`config.mk`:
```
export PLATFORM = asap7
export DESIGN_NAME = fetch_pipe_ctrl
export DESIGN_NICKNAME = d
export VERILOG_FILES = /design/src/rtl/y86_pkg.sv /design/src/rtl/hazard_detect.sv /design/src/rtl/fetch_pipe_ctrl.sv
export SDC_FILE = /design/constraint.sdc
export NUM_CORES = 1
export LEC_CHECK = 0
export BUFFER_PORTS_ARGS = -buffer_cell BUFx4_ASAP7_75t_R
export CAP_MARGIN = 20
export CORE_MARGIN = 2.5
export CORE_UTILIZATION = 46
export CORNER = BC
export DETAILED_ROUTE_END_ITERATION = 8
export GPL_TIMING_DRIVEN = 0
export HOLD_SLACK_MARGIN = 5.0
export PLACE_DENSITY = 0.89
export SYNTH_ARGS = -nofsm -noshare
export SYNTH_HDL_FRONTEND = slang
export SYNTH_HIERARCHICAL = 1
export SYNTH_MINIMUM_KEEP_SIZE = 0
export SYNTH_SLANG_ARGS = --single-unit
```
`constraint.sdc`:
```
# times in ps, capacitances in fF
create_clock -name clk -period 380 [get_ports clk]
set_input_delay 19 -clock clk [delete_from_list [all_inputs] [get_ports clk]]
set_output_delay 19 -clock clk [all_outputs]
set_load 1 [all_outputs]
```
`src/rtl/y86_pkg.sv`:
```
// Shared Y86-64 encodings and the fetch controller state type.
package y86_pkg;

    localparam logic [3:0] IHALT   = 4'h0;
    localparam logic [3:0] INOP    = 4'h1;
    localparam logic [3:0] ICMOVXX = 4'h2;
    localparam logic [3:0] IIRMOVQ = 4'h3;
    localparam logic [3:0] IRMMOVQ = 4'h4;
    localparam logic [3:0] IMRMOVQ = 4'h5;
    localparam logic [3:0] IOPQ    = 4'h6;
    localparam logic [3:0] IJXX    = 4'h7;
    localparam logic [3:0] ICALL   = 4'h8;
    localparam logic [3:0] IRET    = 4'h9;
    localparam logic [3:0] IPUSHQ  = 4'hA;
    localparam logic [3:0] IPOPQ   = 4'hB;

    localparam logic [2:0] SAOK = 3'd1;
    localparam logic [2:0] SHLT = 3'd2;
    localparam logic [2:0] SADR = 3'd3;
    localparam logic [2:0] SINS = 3'd4;

    localparam logic [3:0] RNONE = 4'hF;

    typedef enum logic {
        RUN    = 1'b0,
        HALTED = 1'b1
    } state_e;

    function automatic logic stat_is_exc(input logic [2:0] stat);
        return (stat == SADR) || (stat == SINS) || (stat == SHLT);
    endfunction

endpackage

```
`src/rtl/hazard_detect.sv`:
```
// Combinational hazard terms for the fetch/pipeline controller.
module hazard_detect
    import y86_pkg::*;
(
    input  logic [3:0] D_icode,
    input  logic [3:0] d_srcA,
    input  logic [3:0] d_srcB,
    input  logic [3:0] E_icode,
    input  logic [3:0] E_dstM,
    input  logic       e_Cnd,
    input  logic [3:0] M_icode,
    input  logic [2:0] m_stat,
    input  logic [2:0] W_stat,
    output logic       load_use,
    output logic       ret_pend,
    output logic       mispred,
    output logic       exc
);

    logic e_is_load;

    assign e_is_load = (E_icode == IMRMOVQ) || (E_icode == IPOPQ);
    assign load_use  = e_is_load && (E_dstM != RNONE) &&
                       ((E_dstM == d_srcA) || (E_dstM == d_srcB));
    assign ret_pend  = (D_icode == IRET) || (E_icode == IRET) || (M_icode == IRET);
    assign mispred   = (E_icode == IJXX) && !e_Cnd;
    assign exc       = stat_is_exc(m_stat) || stat_is_exc(W_stat);

endmodule

```
`src/rtl/fetch_pipe_ctrl.sv`:
```
// Y86-64 fetch PC sequencer and pipeline stall/bubble controller.
// Optional performance counters enabled by FETCH_PIPE_CTRL_PERF_EN.
module fetch_pipe_ctrl
    import y86_pkg::*;
#(
    parameter int              PC_W     = 64,
    parameter logic [PC_W-1:0] RESET_PC = '0,
    parameter int              CNT_W    = 32
) (
    input  logic            clk,
    input  logic            rst,
    input  logic [PC_W-1:0] predPC,
    input  logic [3:0]      D_icode,
    input  logic [3:0]      d_srcA,
    input  logic [3:0]      d_srcB,
    input  logic [3:0]      E_icode,
    input  logic [3:0]      E_dstM,
    input  logic            e_Cnd,
    input  logic [3:0]      M_icode,
    input  logic            M_Cnd,
    input  logic [PC_W-1:0] M_valA,
    input  logic [2:0]      m_stat,
    input  logic [3:0]      W_icode,
    input  logic [PC_W-1:0] W_valM,
    input  logic [2:0]      W_stat,
`ifdef FETCH_PIPE_CTRL_PERF_EN
    output logic [CNT_W-1:0] stall_cnt,
    output logic [CNT_W-1:0] mispred_cnt,
    output logic [CNT_W-1:0] ret_cnt,
`endif
    output logic [PC_W-1:0] f_pc,
    output logic [PC_W-1:0] F_predPC,
    output logic            F_stall,
    output logic            D_stall,
    output logic            D_bubble,
    output logic            E_bubble,
    output logic            M_bubble,
    output logic            W_stall,
    output logic            halted
);

    logic            load_use;
    logic            ret_pend;
    logic            mispred;
    logic            exc;
    state_e          state_q;
    logic            halted_q;
    logic [PC_W-1:0] pred_pc_q;
    logic [PC_W-1:0] pred_pc_d;

    hazard_detect u_hazard_detect (
        .D_icode  (D_icode),
        .d_srcA   (d_srcA),
        .d_srcB   (d_srcB),
        .E_icode  (E_icode),
        .E_dstM   (E_dstM),
        .e_Cnd    (e_Cnd),
        .M_icode  (M_icode),
        .m_stat   (m_stat),
        .W_stat   (W_stat),
        .load_use (load_use),
        .ret_pend (ret_pend),
        .mispred  (mispred),
        .exc      (exc)
    );

    // Redirects are suppressed during reset so nothing in flight leaks out.
    always_comb begin
        f_pc = pred_pc_q;
        if (!rst) begin
            if ((M_icode == IJXX) && !M_Cnd) begin
                f_pc = M_valA;
            end else if (W_icode == IRET) begin
                f_pc = W_valM;
            end
        end
    end

    always_comb begin
        F_stall  = 1'b0;
        D_stall  = 1'b0;
        D_bubble = 1'b0;
        E_bubble = 1'b0;
        M_bubble = 1'b0;
        W_stall  = 1'b0;
        if (!rst) begin
            if (state_q == HALTED) begin
                F_stall  = 1'b1;
                D_stall  = 1'b1;
                E_bubble = 1'b1;
                M_bubble = 1'b1;
                W_stall  = 1'b1;
            end else begin
                F_stall  = load_use || ret_pend;
                D_stall  = load_use;
                D_bubble = mispred || (ret_pend && !load_use);
                E_bubble = mispred || load_use;
                M_bubble = exc;
                W_stall  = (W_stat != SAOK);
            end
        end
    end

    assign pred_pc_d = F_stall ? pred_pc_q : predPC;

    always_ff @(posedge clk or posedge rst) begin
        if (rst) begin
            state_q   <= RUN;
            halted_q  <= 1'b0;
            pred_pc_q <= RESET_PC;
        end else begin
            case (state_q)
                RUN: begin
                    pred_pc_q <= pred_pc_d;
                    if (W_stat != SAOK) begin
                        state_q  <= HALTED;
                        halted_q <= 1'b1;
                    end
                end
                HALTED: begin
                    halted_q <= 1'b1;
                end
                default: begin
                    state_q <= HALTED;
                end
            endcase
        end
    end

    assign F_predPC = pred_pc_q;
    assign halted   = halted_q;

`ifdef FETCH_PIPE_CTRL_PERF_EN
    logic [CNT_W-1:0] stall_cnt_q;
    logic [CNT_W-1:0] mispred_cnt_q;
    logic [CNT_W-1:0] ret_cnt_q;

    always_ff @(posedge clk or posedge rst) begin
        if (rst) begin
            stall_cnt_q   <= '0;
            mispred_cnt_q <= '0;
            ret_cnt_q     <= '0;
        end else if (state_q == RUN) begin
            stall_cnt_q   <= stall_cnt_q   + {{(CNT_W-1){1'b0}}, F_stall};
            mispred_cnt_q <= mispred_cnt_q + {{(CNT_W-1){1'b0}}, mispred};
            ret_cnt_q     <= ret_cnt_q     + {{(CNT_W-1){1'b0}}, (W_icode == IRET)};
        end
    end

    assign stall_cnt   = stall_cnt_q;
    assign mispred_cnt = mispred_cnt_q;
    assign ret_cnt     = ret_cnt_q;
`else
    logic unused_cnt_w;
    assign unused_cnt_w = ^CNT_W;
`endif

endmodule

```
==> metrics.txt, run 1 <==
DRT Pass-1 Iters 4; CTS tree done; Synth area leaders DFFASRHQNx1 (42%), AO222x2 (19%), OA21x2 (11%), NAND2x1 (9.8%), INVx1 (5.7%); Setup TNS Final 0 ps; WL M2 about 850 microns; Synth Register Bits 66; post-synthesis adder-cell area fraction 0%; Setup Crit Path Kind in -> out; die width 16.4 microns; max cap viols 0; final hold viol count 0; main combinational cell family by area after synthesis compound AO/OA/AOI/OAI gates; I/O pin total roughly 370; count of different cell masters after synthesis 26; Design Area, Final ~110 sq um; status complete, no violations; initial DRC count 194; Slew @ Worst Pin 236 ps; first-pass GRT wire length about 4400 microns; CTS root buffer BUFx4; hold path start predPC[0]; post-cts sizing count 0; PD cells roughly 6700 nW/um^2; synthesized cell area 59.9 sq um; detailed placer's ending HPWL 2440 microns; WP data required 361 ps; Syn Area/Cell 0.145 sq um; Hold WS between 6 and 7 ps; fmax ~3.6 GHz; Antenna Violating Nets Remaining 0; # H-tree levels 3; post-synth top area cell DFFASRHQNx1; All-Layer GR Usage a little over an eighth; post-layout util between 90% and 100%; worst rel slew slack 26.1%; min Tclk post-route 278 ps; Syn Inst Count 413; worst-skew pair later-pin latency between 40 and 50 ps; CP Launch Type primary input; I/O Buffers approximately 360; simple-gate share of the synthesized area a little over an eighth; vias in the first global route 7,089; xor/xnor share of the synthesized area under 10%; Final Skew between 3 and 4 ps; fin nets 1,210; fin crit share roughly 73%; DRC Markers 0; compound-gate portion of the synthesized area 31.7%; number of diodes 0; total grt overflow 0; Setup crit start rst; Syn. warnings 33; largest net degree at the start of global routing 74; prevailing post-synth register cell DFFASRHQNx1; M3 WL post-DR ~1300 microns; Starting Density roughly 48%; drt total wl between 3000 and 4000 microns; synth-to-layout area growth 88.8%; Core Box Area around 130 sq um; RSZ-0062 raised after global routing no; gp weighted congestion between 0.5 and 0.6; most frequent cell after synthesis INVx1; commonest cells in the netlist INVx1 (78), NAND2x1 (67), DFFASRHQNx1 (66), OA21x2 (66), AO222x2 (64); Vias around 7,300; std cell rows ~40; via/cell ratio 6.82; Clk pin slew, worst setup/hold paths between 10 and 15 ps; Worst EP arrival 259 ps; Final Setup Violations 0; share of cells above drive strength 1 a little over two thirds; reg2reg start state_q; Max rail drop VDD 2920 uV; placed cell areas a little over 100 sq um; post-synthesis async set-or-reset flop share 100%; Setup crit end kind primary output; Sinks on Clock Net 66; Slew Viols, Final 0; dpl ws 101 ps; HP Class in -> reg; Die Ht 16.4 microns; cts bufs inserted 9; M4 wire len between 600 and 700 microns; crit-path max FO 73; post-synthesis sequential area ratio a little over two fifths; total die area between 200 and 300 sq um; setup ws final ~100 ps; Yosys top cell area share a little over two fifths; DR WL/cell around 2.9 microns; P_leak around 66 nW; Clock Path Buffers 2
## routing by layer
layer  global-route usage, %  up-vias  share of wire (%)
M1                         -     2558                  -
M2                      23.5     3703                 28
M3                      24.9      828                 43
M4                      10.9      185                 21
M5                      6.31        0                8.9
M6                         0        0                  0
M7                         0        -                  0
## path summary, 6_finish.rpt
check | to | cells after the start | slack (ps)
worst min register to register | halted | 1 | 39
min in group asynchronous | state_q | 2 | 33
worst max-delay path | f_pc[24] | 6 | 102
worst max register to register | F_predPC[36] | 6 | 195
max in group asynchronous | F_predPC[11] | 2 | 299
worst min-delay path | F_predPC[0] | 3 | 6
## logic make-up after synthesis
kind of cell | after synthesis
AO/OA/AOI/OAI | 139
buffers and inverters | 112
AND/OR/NAND/NOR | 87
flip-flops | 66
XOR/XNOR | 8
other | 1
## worst max-delay path, stage by stage
cell,delay (ps)
BUFx4,19
INVx2,87
AND5x2,60
BUFx3,26
AO222x2,23
BUFx4,18
## metrics by stage
stage	std cells	total power [W]
2_1_floorplan	478	0.000364
3_3_place_gp	924	0.000542
3_5_place_dp	924	0.000545
4_1_cts	1066	0.000750
5_1_grt	1066	0.000772
6_report	1066	0.000753
## report_power, final
group          total [W]  internal [W]  leakage (nW)  switching, W
combinational   0.000324      0.000223          56.4      0.000101
sequential      0.000249      0.000234          7.98     0.0000151
clock           0.000180     0.0000892          1.17     0.0000912
total           0.000753      0.000546          65.5      0.000207
## cell usage in the layout, fill, tap and decap left out, drive strengths merged, types with 2 or more instances in the layout
cell       synthesis  final
INV               79     81
OR2                3      3
DFFASRHQN         66     66
NAND2             67     67
OA21              66     66
AND4               3      3
XOR2               8      8
OR3                2      2
AO222             64     64
NOR2               5      5
OR4                3      3
AND5               2      2
TIEHI              1     66
AO21               5      5
BUF               33    537
## what timing repair did
| action | CTS | global route |
|---|---|---|
| setup buffers | 0 | 0 |
| endpoints found under the hold margin | 64 | 0 |
| hold buffers | 127 | 0 |
## state kept, by name, indices dropped and copies added, names as in the netlist
register  flops
F_predPC     64
halted        1
state_q       1
## area by class of cell
| type | instances | area [sq um] |
|---|---|---|
| repair buffers | 491 | 46.4 |
| clock buffers | 13 | 1.41 |
| fillers | 460 | 12.4 |
| plain buffers | 33 | 3.08 |
| well taps | 82 | 2.39 |
| tie cells | 66 | 2.89 |
| multi-input cells | 234 | 28.3 |
| clock inverters | 2 | 0.146 |
| flip-flops and latches | 66 | 25.0 |
| inverters | 79 | 3.47 |
Note: power is estimated with default switching activity, not from simulation.
==> run 2, diff against run 1 <==
--- a/config.mk
+++ b/config.mk
@@ -5,6 +5,7 @@
 export SDC_FILE = /design/constraint.sdc
 export NUM_CORES = 1
 export LEC_CHECK = 0
+export ABC_AREA = 1
 export BUFFER_PORTS_ARGS = -buffer_cell BUFx4_ASAP7_75t_R
 export CAP_MARGIN = 20
 export CORE_MARGIN = 2.5
@@ -13,7 +14,7 @@
 export DETAILED_ROUTE_END_ITERATION = 8
 export GPL_TIMING_DRIVEN = 0
 export HOLD_SLACK_MARGIN = 5.0
-export PLACE_DENSITY = 0.89
+export PLACE_DENSITY = 0.8
 export SYNTH_ARGS = -nofsm -noshare
 export SYNTH_HDL_FRONTEND = slang
 export SYNTH_HIERARCHICAL = 1
==> constraint.sdc (replaced) <==
# times in ps, capacitances in fF
create_clock -name clk -period 230 [get_ports clk]
set_input_delay 11.5 -clock clk [delete_from_list [all_inputs] [get_ports clk]]
set_output_delay 11.5 -clock clk [all_outputs]
set_load 1 [all_outputs]
==> run 2 against run 1 <==
Against the previous run: critical path depth is 1 higher; final cell count is 48% higher; flip-flop and latch count stayed put; clock power is 110% higher; register-to-register slack worse by 170 ps; critical path type unchanged; critical endpoint is now f_pc[61]; largest cell class is now multi-input combinational cells.
==> metrics.txt, run 2 <==
post-layout util 73.8% (-16 points); slowest CP cell BUFx4f; post-synth top area cell NOR2x2; total grt overflow 0 (unchanged); via/cell ratio 5.97 (-12%); M4 wire len 574 microns (-9.3%); clock share of power 28.8% (+4.9 points); HP Class in -> reg; cts bufs inserted 9 (unchanged); CTS root buffer BUFx4; drt total wl 3610 microns (+18%); CTS hold repair buffers 192 (+51%); commonest cells in the netlist NOR2x2 (181), NOR2x1 (149), INVx1 (141), AOI21x1 (130), OAI21x1 (68); Worst EP arrival 211 ps (-48 ps); CP Launch Type primary input; die width 20.3 microns (+24%); Buf/Inv on CP 5 (+1); DRT Pass-1 Iters 4 (unchanged); most frequent cells in the layout BUFx4 (373), BUFx2 (201), NOR2x2 (181), NOR2x1 (149), INVx1 (141); sequential share of power 30.5% (-2.6 points); crit path cell chain BUFx4, INVx4, BUFx4f, BUFx16f, AOI21x1, NOR2x2, BUFx4; commonest non-fill, non-tap cell in the layout BUFx4; RSZ-0062 raised after global routing no; Syn Inst Count 834 (+100%); M3 WL post-DR 1510 microns (+16%); Int Pwr 0.000895 W (+64%); post-synthesis async set-or-reset flop share 100% (unchanged); Syn Area/Cell 0.129 sq um (-11%); first-pass GRT wire length 5420 microns (+24%); most used cell, CP BUFx4; P_leak 126 nW (+93%); fin crit share a little under 100%; Syn. warnings 33 (unchanged); WL M2 1060 microns (+25%); std cell rows 55 (+34%); WP data required 219 ps (-142 ps); max reg flops 64 (unchanged); family with the most delay on the worst path buffers and inverters; Synth area leaders NOR2x2 (25%), DFFASRHQNx1 (23%), AOI21x1 (14%), NOR2x1 (12%), OAI21x1 (7.4%); final hold viol count 0 (unchanged); # H-tree levels 3 (unchanged); crit-path max FO 75 (+2.7%); Slew @ Worst Pin 153 ps (-83.4 ps); PD cells 7730 nW/um^2 (+16%); Clock Path Buffers 2 (unchanged); post-cts sizing count 0 (unchanged); Setup TNS Final 0 ps (unchanged); DR WL/cell 2.28 microns (-21%); status complete, no violations; I/O pin total 365 (unchanged); synthesized cell area 108 sq um (+80%); critical path's largest stage delay 30 ps (-57 ps); Starting Density 47.6% (-0.14 points); initial DRC count 114 (-41%); largest net degree at the start of global routing 76 (+2.7%); total die area 412 sq um (+53%); Synth Register Bits 66 (unchanged); Core Box Area 226 sq um (+80%); Setup Crit Path Kind in -> out; fin nets 1,697 (+40%); Max rail drop VDD 2970 uV (+1.6%); Final Skew 1.95 ps (-1.33 ps); All-Layer GR Usage 10.6% (-2.6 points); Setup crit end kind primary output; DRC Markers 0 (unchanged); prevailing post-synth register cell DFFASRHQNx1; Sinks on Clock Net 66 (unchanged); combinational share of power 40.7% (-2.3 points); Psw 0.000395 W (+91%); Vias 9,450 (+30%); min Tclk post-route ~220 ps; number of diodes 0 (unchanged); detailed placer's ending HPWL 2940 microns (+21%); Slew Viols, Final 0 (unchanged); most frequent cell after synthesis NOR2x2; synth-to-layout area growth 55.1%; post-synthesis sequential area ratio 23.2% (-19 points); fmax 4.50 GHz; postcts setup bufs 0 (unchanged); Antenna Violating Nets Remaining 0 (unchanged); worst-skew pair later-pin latency 46 ps (about the same); max cap viols 0 (unchanged); share of cells above drive strength 1 56.0% (-14 points); Clk pin slew, worst setup/hold paths 15 ps (about the same); I/O Buffers 364 (unchanged); worst rel slew slack 52.2% (+26 points); Yosys top cell area share 24.5% (-17 points); switching share of power 30.6% (+3.1 points); CTS tree done; Final Setup Violations 0 (unchanged); count of different cell masters after synthesis 30 (+15%); gp weighted congestion 0.577 (-0.14%); vias in the first global route 9,465 (+34%); Die Ht 20.3 microns (+24%)
[run 2: changes by cell type after synthesis, moves of 57 or more]
cell	before	now
OAI21x1	0	68
AO222x2	64	0
INVx1	78	141
NAND2x1	67	10
NOR2x2	0	181
OA21x2	66	2
NOR2x1	5	149
AOI21x1	0	130
[run 2: layer usage]
layer,track usage [%],part of all wire (%)
M2,18.8,29
M3,18.8,42
M4,7.56,16
M5,7.57,13
M6,0,0
M7,0,0
[run 2: final timing paths]
check                                   from  slack (ps)           end  cells after the start
worst max-delay path                     rst           8      f_pc[61]                      7
worst max register to register       state_q          30  F_predPC[22]                      8
min in group asynchronous                rst          31  F_predPC[15]                      4
worst min-delay path              predPC[33]           7  F_predPC[33]                      5
worst min register to register  F_predPC[35]          39  F_predPC[35]                      1
max in group asynchronous                rst         145  F_predPC[60]                      4
[run 2: cell type report]
class / count / area, sq um
Sequential cell: 66 / 25.0
Tap cell: 110 / 3.21
Inverter: 145 / 6.46
Timing Repair Buffer: 557 / 51.2
Clock buffer: 16 / 2.01
Fill cell: 1052 / 59.2
Tie cell: 66 / 2.89
Buffer: 54 / 8.76
Multi-Input combinational cell: 568 / 67.3
[run 2: worst register-to-register path: stages, from the launching register on]
cell and delay [ps]:
DFFASRHQNx1 53, NAND2x1 20, OAI21x1 12, NAND2x1 14, BUFx3 28, BUFx6f 25, NOR2x1 10, BUFx2 15
AOI21x1 9
[run 2: cell families after synthesis]
family	share of synthesized area, %
compound gates	21.9
xor+xnor	1.30
buf+inv	14.1
flops	23.2
other cells	0.0406
simple gates	39.4
[run 2: per-stage QoR]
step	instances	area, sq um	hold slack (ps)	power (W)	setup slack [ps]
2_1_floorplan	899	110	13.0	0.000650	57.1
3_3_place_gp	1373	151	30.9	0.000875	18.0
3_5_place_dp	1373	151	31.1	0.000878	16.0
4_1_cts	1581	167	5.15	0.00129	32.9
5_1_grt	1582	167	5.53	0.00133	16.2
6_report	1582	167	7.20	0.00129	7.72
[run 2: power groups by stage]
| stage | Combinational (W) | Clock, W | Sequential, W |
|---|---|---|---|
| 3_5_place_dp | 0.000475 | 0 | 0.000403 |
| 4_1_cts | 0.000526 | 0.000374 | 0.000393 |
| 2_1_floorplan | 0.000248 | 0 | 0.000402 |
| 5_1_grt | 0.000546 | 0.000387 | 0.000394 |
| 3_3_place_gp | 0.000472 | 0 | 0.000403 |
| 6_report | 0.000525 | 0.000372 | 0.000393 |
==> run 3, diff against run 2 <==
==> constraint.sdc (replaced) <==
# times in ps, capacitances in fF
create_clock -name clk -period 230 [get_ports clk]
set_input_delay 46 -clock clk [delete_from_list [all_inputs] [get_ports clk]]
set_output_delay 46 -clock clk [all_outputs]
set_load 1 [all_outputs]
==> run 3 against run 2 <==
Against the previous run: non-clock buffer count down 152; die area unchanged; clock skew about the same; power is 0.24% lower; setup slack got worse by 11 ps; critical path depth rose by 2; the run now ends with setup timing unresolved; flip-flop and latch count unchanged; clock-buffer cell count unchanged; largest power group unchanged; first-iteration DRC count shrank 1.8%.
==> metrics.txt, run 3 (synthesized netlist as in run 2, its figures left out) <==
CTS root buffer BUFx4; WL M2 1060 microns (about the same); Slew @ Worst Pin 70.1 ps (-82.8 ps); Setup crit end kind primary output; total grt overflow 0 (unchanged); share of cells above drive strength 1 52.5% (-3.4 points); Hold WS 14.2 ps (+6.97 ps); fmax 4.29 GHz (-4.6%); vias in the first global route 8,634 (-8.8%); Slew Viols, Final 0 (unchanged); Setup crit start W_icode[0]; placed cell areas 151 sq um (unchanged); # H-tree levels 3 (unchanged); largest net degree at the start of global routing 39 (-49%); min Tclk post-route 233 ps (+10.8 ps); max cap viols 0 (unchanged); crit-path max FO 10 (-87%); CTS tree done; DR WL/cell 2.49 microns (+9.1%); Starting Density 47.6% (unchanged); synth-to-layout area growth 53.0%; Design Area, Final 165 sq um (-1.3%); fin nets 1,546 (-8.9%); Final Setup Violations 19 (+19); final hold viol count 0 (unchanged); detailed placer's ending HPWL 2940 microns (unchanged); DRT Pass-1 Iters 4 (unchanged); Clk pin slew, worst setup/hold paths 17 ps (+2 ps); M3 WL post-DR 1440 microns (-5.0%); cts bufs inserted 9 (unchanged); number of diodes 0 (unchanged); status finished, violations left; grt M2 use 18.2% (-0.59 points); std cell rows 55 (unchanged); R2R Path End F_predPC[2]; max reg flops 64 (unchanged); first-pass GRT wire length 5220 microns (-3.7%); I/O Buffers 364 (unchanged); Final Skew 1.93 ps (-0.0159 ps); total die area 412 sq um (unchanged); dpl ws -25.1 ps (-41.2 ps); Vias 8,704 (-7.9%); commonest non-fill, non-tap cell in the layout BUFx4; worst-skew pair later-pin latency 46 ps (about the same); drt total wl 3560 microns (-1.3%); WP data required 184 ps (-35 ps); RSZ-0062 raised after global routing yes; DRC Markers 0 (unchanged); grt M4 use 8.06% (+0.50 points); HP Class in -> reg; setup ws final -3.05 ps (-10.8 ps); most frequent cells in the layout BUFx4 (305), NOR2x2 (197), INVx1 (139), NOR2x1 (133), AOI21x1 (130); Clock Path Buffers 2 (unchanged); Antenna Violating Nets Remaining 0 (unchanged); Setup Crit Path Kind in -> out; CTS hold repair buffers 0 (-100%); P_leak 134 nW (+6.2%); Sinks on Clock Net 66 (unchanged); total chip power 0.00129 W (-0.24%); fin crit share 101% (+4.7 points); Die Ht 20.3 microns (unchanged); M3 GRT Util 17.6% (-1.2 points); worst rel slew slack 78.1% (+26 points); crit path to f_pc[62]; Core Box Area 226 sq um (unchanged); gp weighted congestion 0.577 (unchanged); hold depth 3 (-2); All-Layer GR Usage 10.3% (-0.24 points); via/cell ratio 6.08 (+1.8%); Fillers 1,103 (+4.8%); Worst EP arrival 187 ps (-24 ps); die width 20.3 microns (unchanged); CP Launch Type primary input; initial DRC count 112 (-1.8%); layer with the highest usage M2; failing checks setup timing; Max rail drop VDD 2970 uV (+0.14%); R2R cell count 8 (unchanged); worst reg-to-reg setup slack 38 ps (+8 ps); M4 wire len 568 microns (-1.0%); I/O pin total 365 (unchanged); PD cells 7820 nW/um^2 (+1.1%); reg2reg start state_q
[run 3: cell count changes in the layout (fill, tap and decap cells not counted), moves of 16 or more]
cell,before,now
BUFx2,201,6
BUFx3,12,29
BUFx4,373,305
BUFx4f,3,34
BUFx12f,6,32
BUFx6f,18,56
NOR2x2,181,197
NOR2x1,149,133
[run 3: worst max-delay path: stages]
cell and delay (ps):
BUFx6f 9, AND2x4 13, NAND2x2 13, OAI21x1 15, BUFx6f 22, BUFx12f 19, AOI21x1 14, NOR2x2 11
BUFx6f 13
[run 3: layout make-up]
type	instances	area, sq um	area share (%)
Multi-Input combinational cell	569	68.8	41.8
Timing Repair Buffer	405	45.7	27.7
Sequential cell	66	25.0	15.2
Buffer	54	10.6	6.42
Inverter	145	6.53	3.97
Tap cell	110	3.21	1.95
Tie cell	66	2.89	1.75
Clock buffer	16	2.01	1.22
[run 3: worst min path at each step]
stage / from / to / slack (ps)
2_1_floorplan: F_predPC[0] / F_predPC[0] / 38
3_5_place_dp: F_predPC[33] / F_predPC[33] / 39
4_1_cts: predPC[47] / F_predPC[47] / 12
5_1_grt: predPC[59] / F_predPC[59] / 11
6_report: predPC[62] / F_predPC[62] / 14
3_3_place_gp: F_predPC[12] / F_predPC[12] / 39
[run 3: per-stage QoR]
| stage | TNS, ps | instances | utilization (%) |
|---|---|---|---|
| after floorplan | 0 | 899 | - |
| after global placement | -2244 | 1373 | 66.7 |
| final | -25.6 | 1431 | 72.8 |
| after global routing | -141 | 1431 | 72.8 |
| after CTS | -55.8 | 1420 | 70.6 |
| after detailed placement | -2411 | 1373 | 66.7 |
[run 3: repair_timing]
item,4_1_cts,5_1_grt
cloned,16,1
endpoints found under the setup margin,68,68
setup buffers,15,10
pin swaps,31,88
resized for setup,111,97
[run 3: where the power goes]
part / internal [W] / switching (W)
clock: 0.000216 / 0.000155
sequential: 0.000385 / 0.00000778
combinational: 0.000291 / 0.000232
total: 0.000892 / 0.000395
[run 3: layer usage]
layer | up-vias | share of wire [%]
M3 | 571 | 40
M2 | 4482 | 30
M4 | 244 | 16
M1 | 3407 | -
M7 | - | 0
M5 | 0 | 14
M6 | 0 | 0
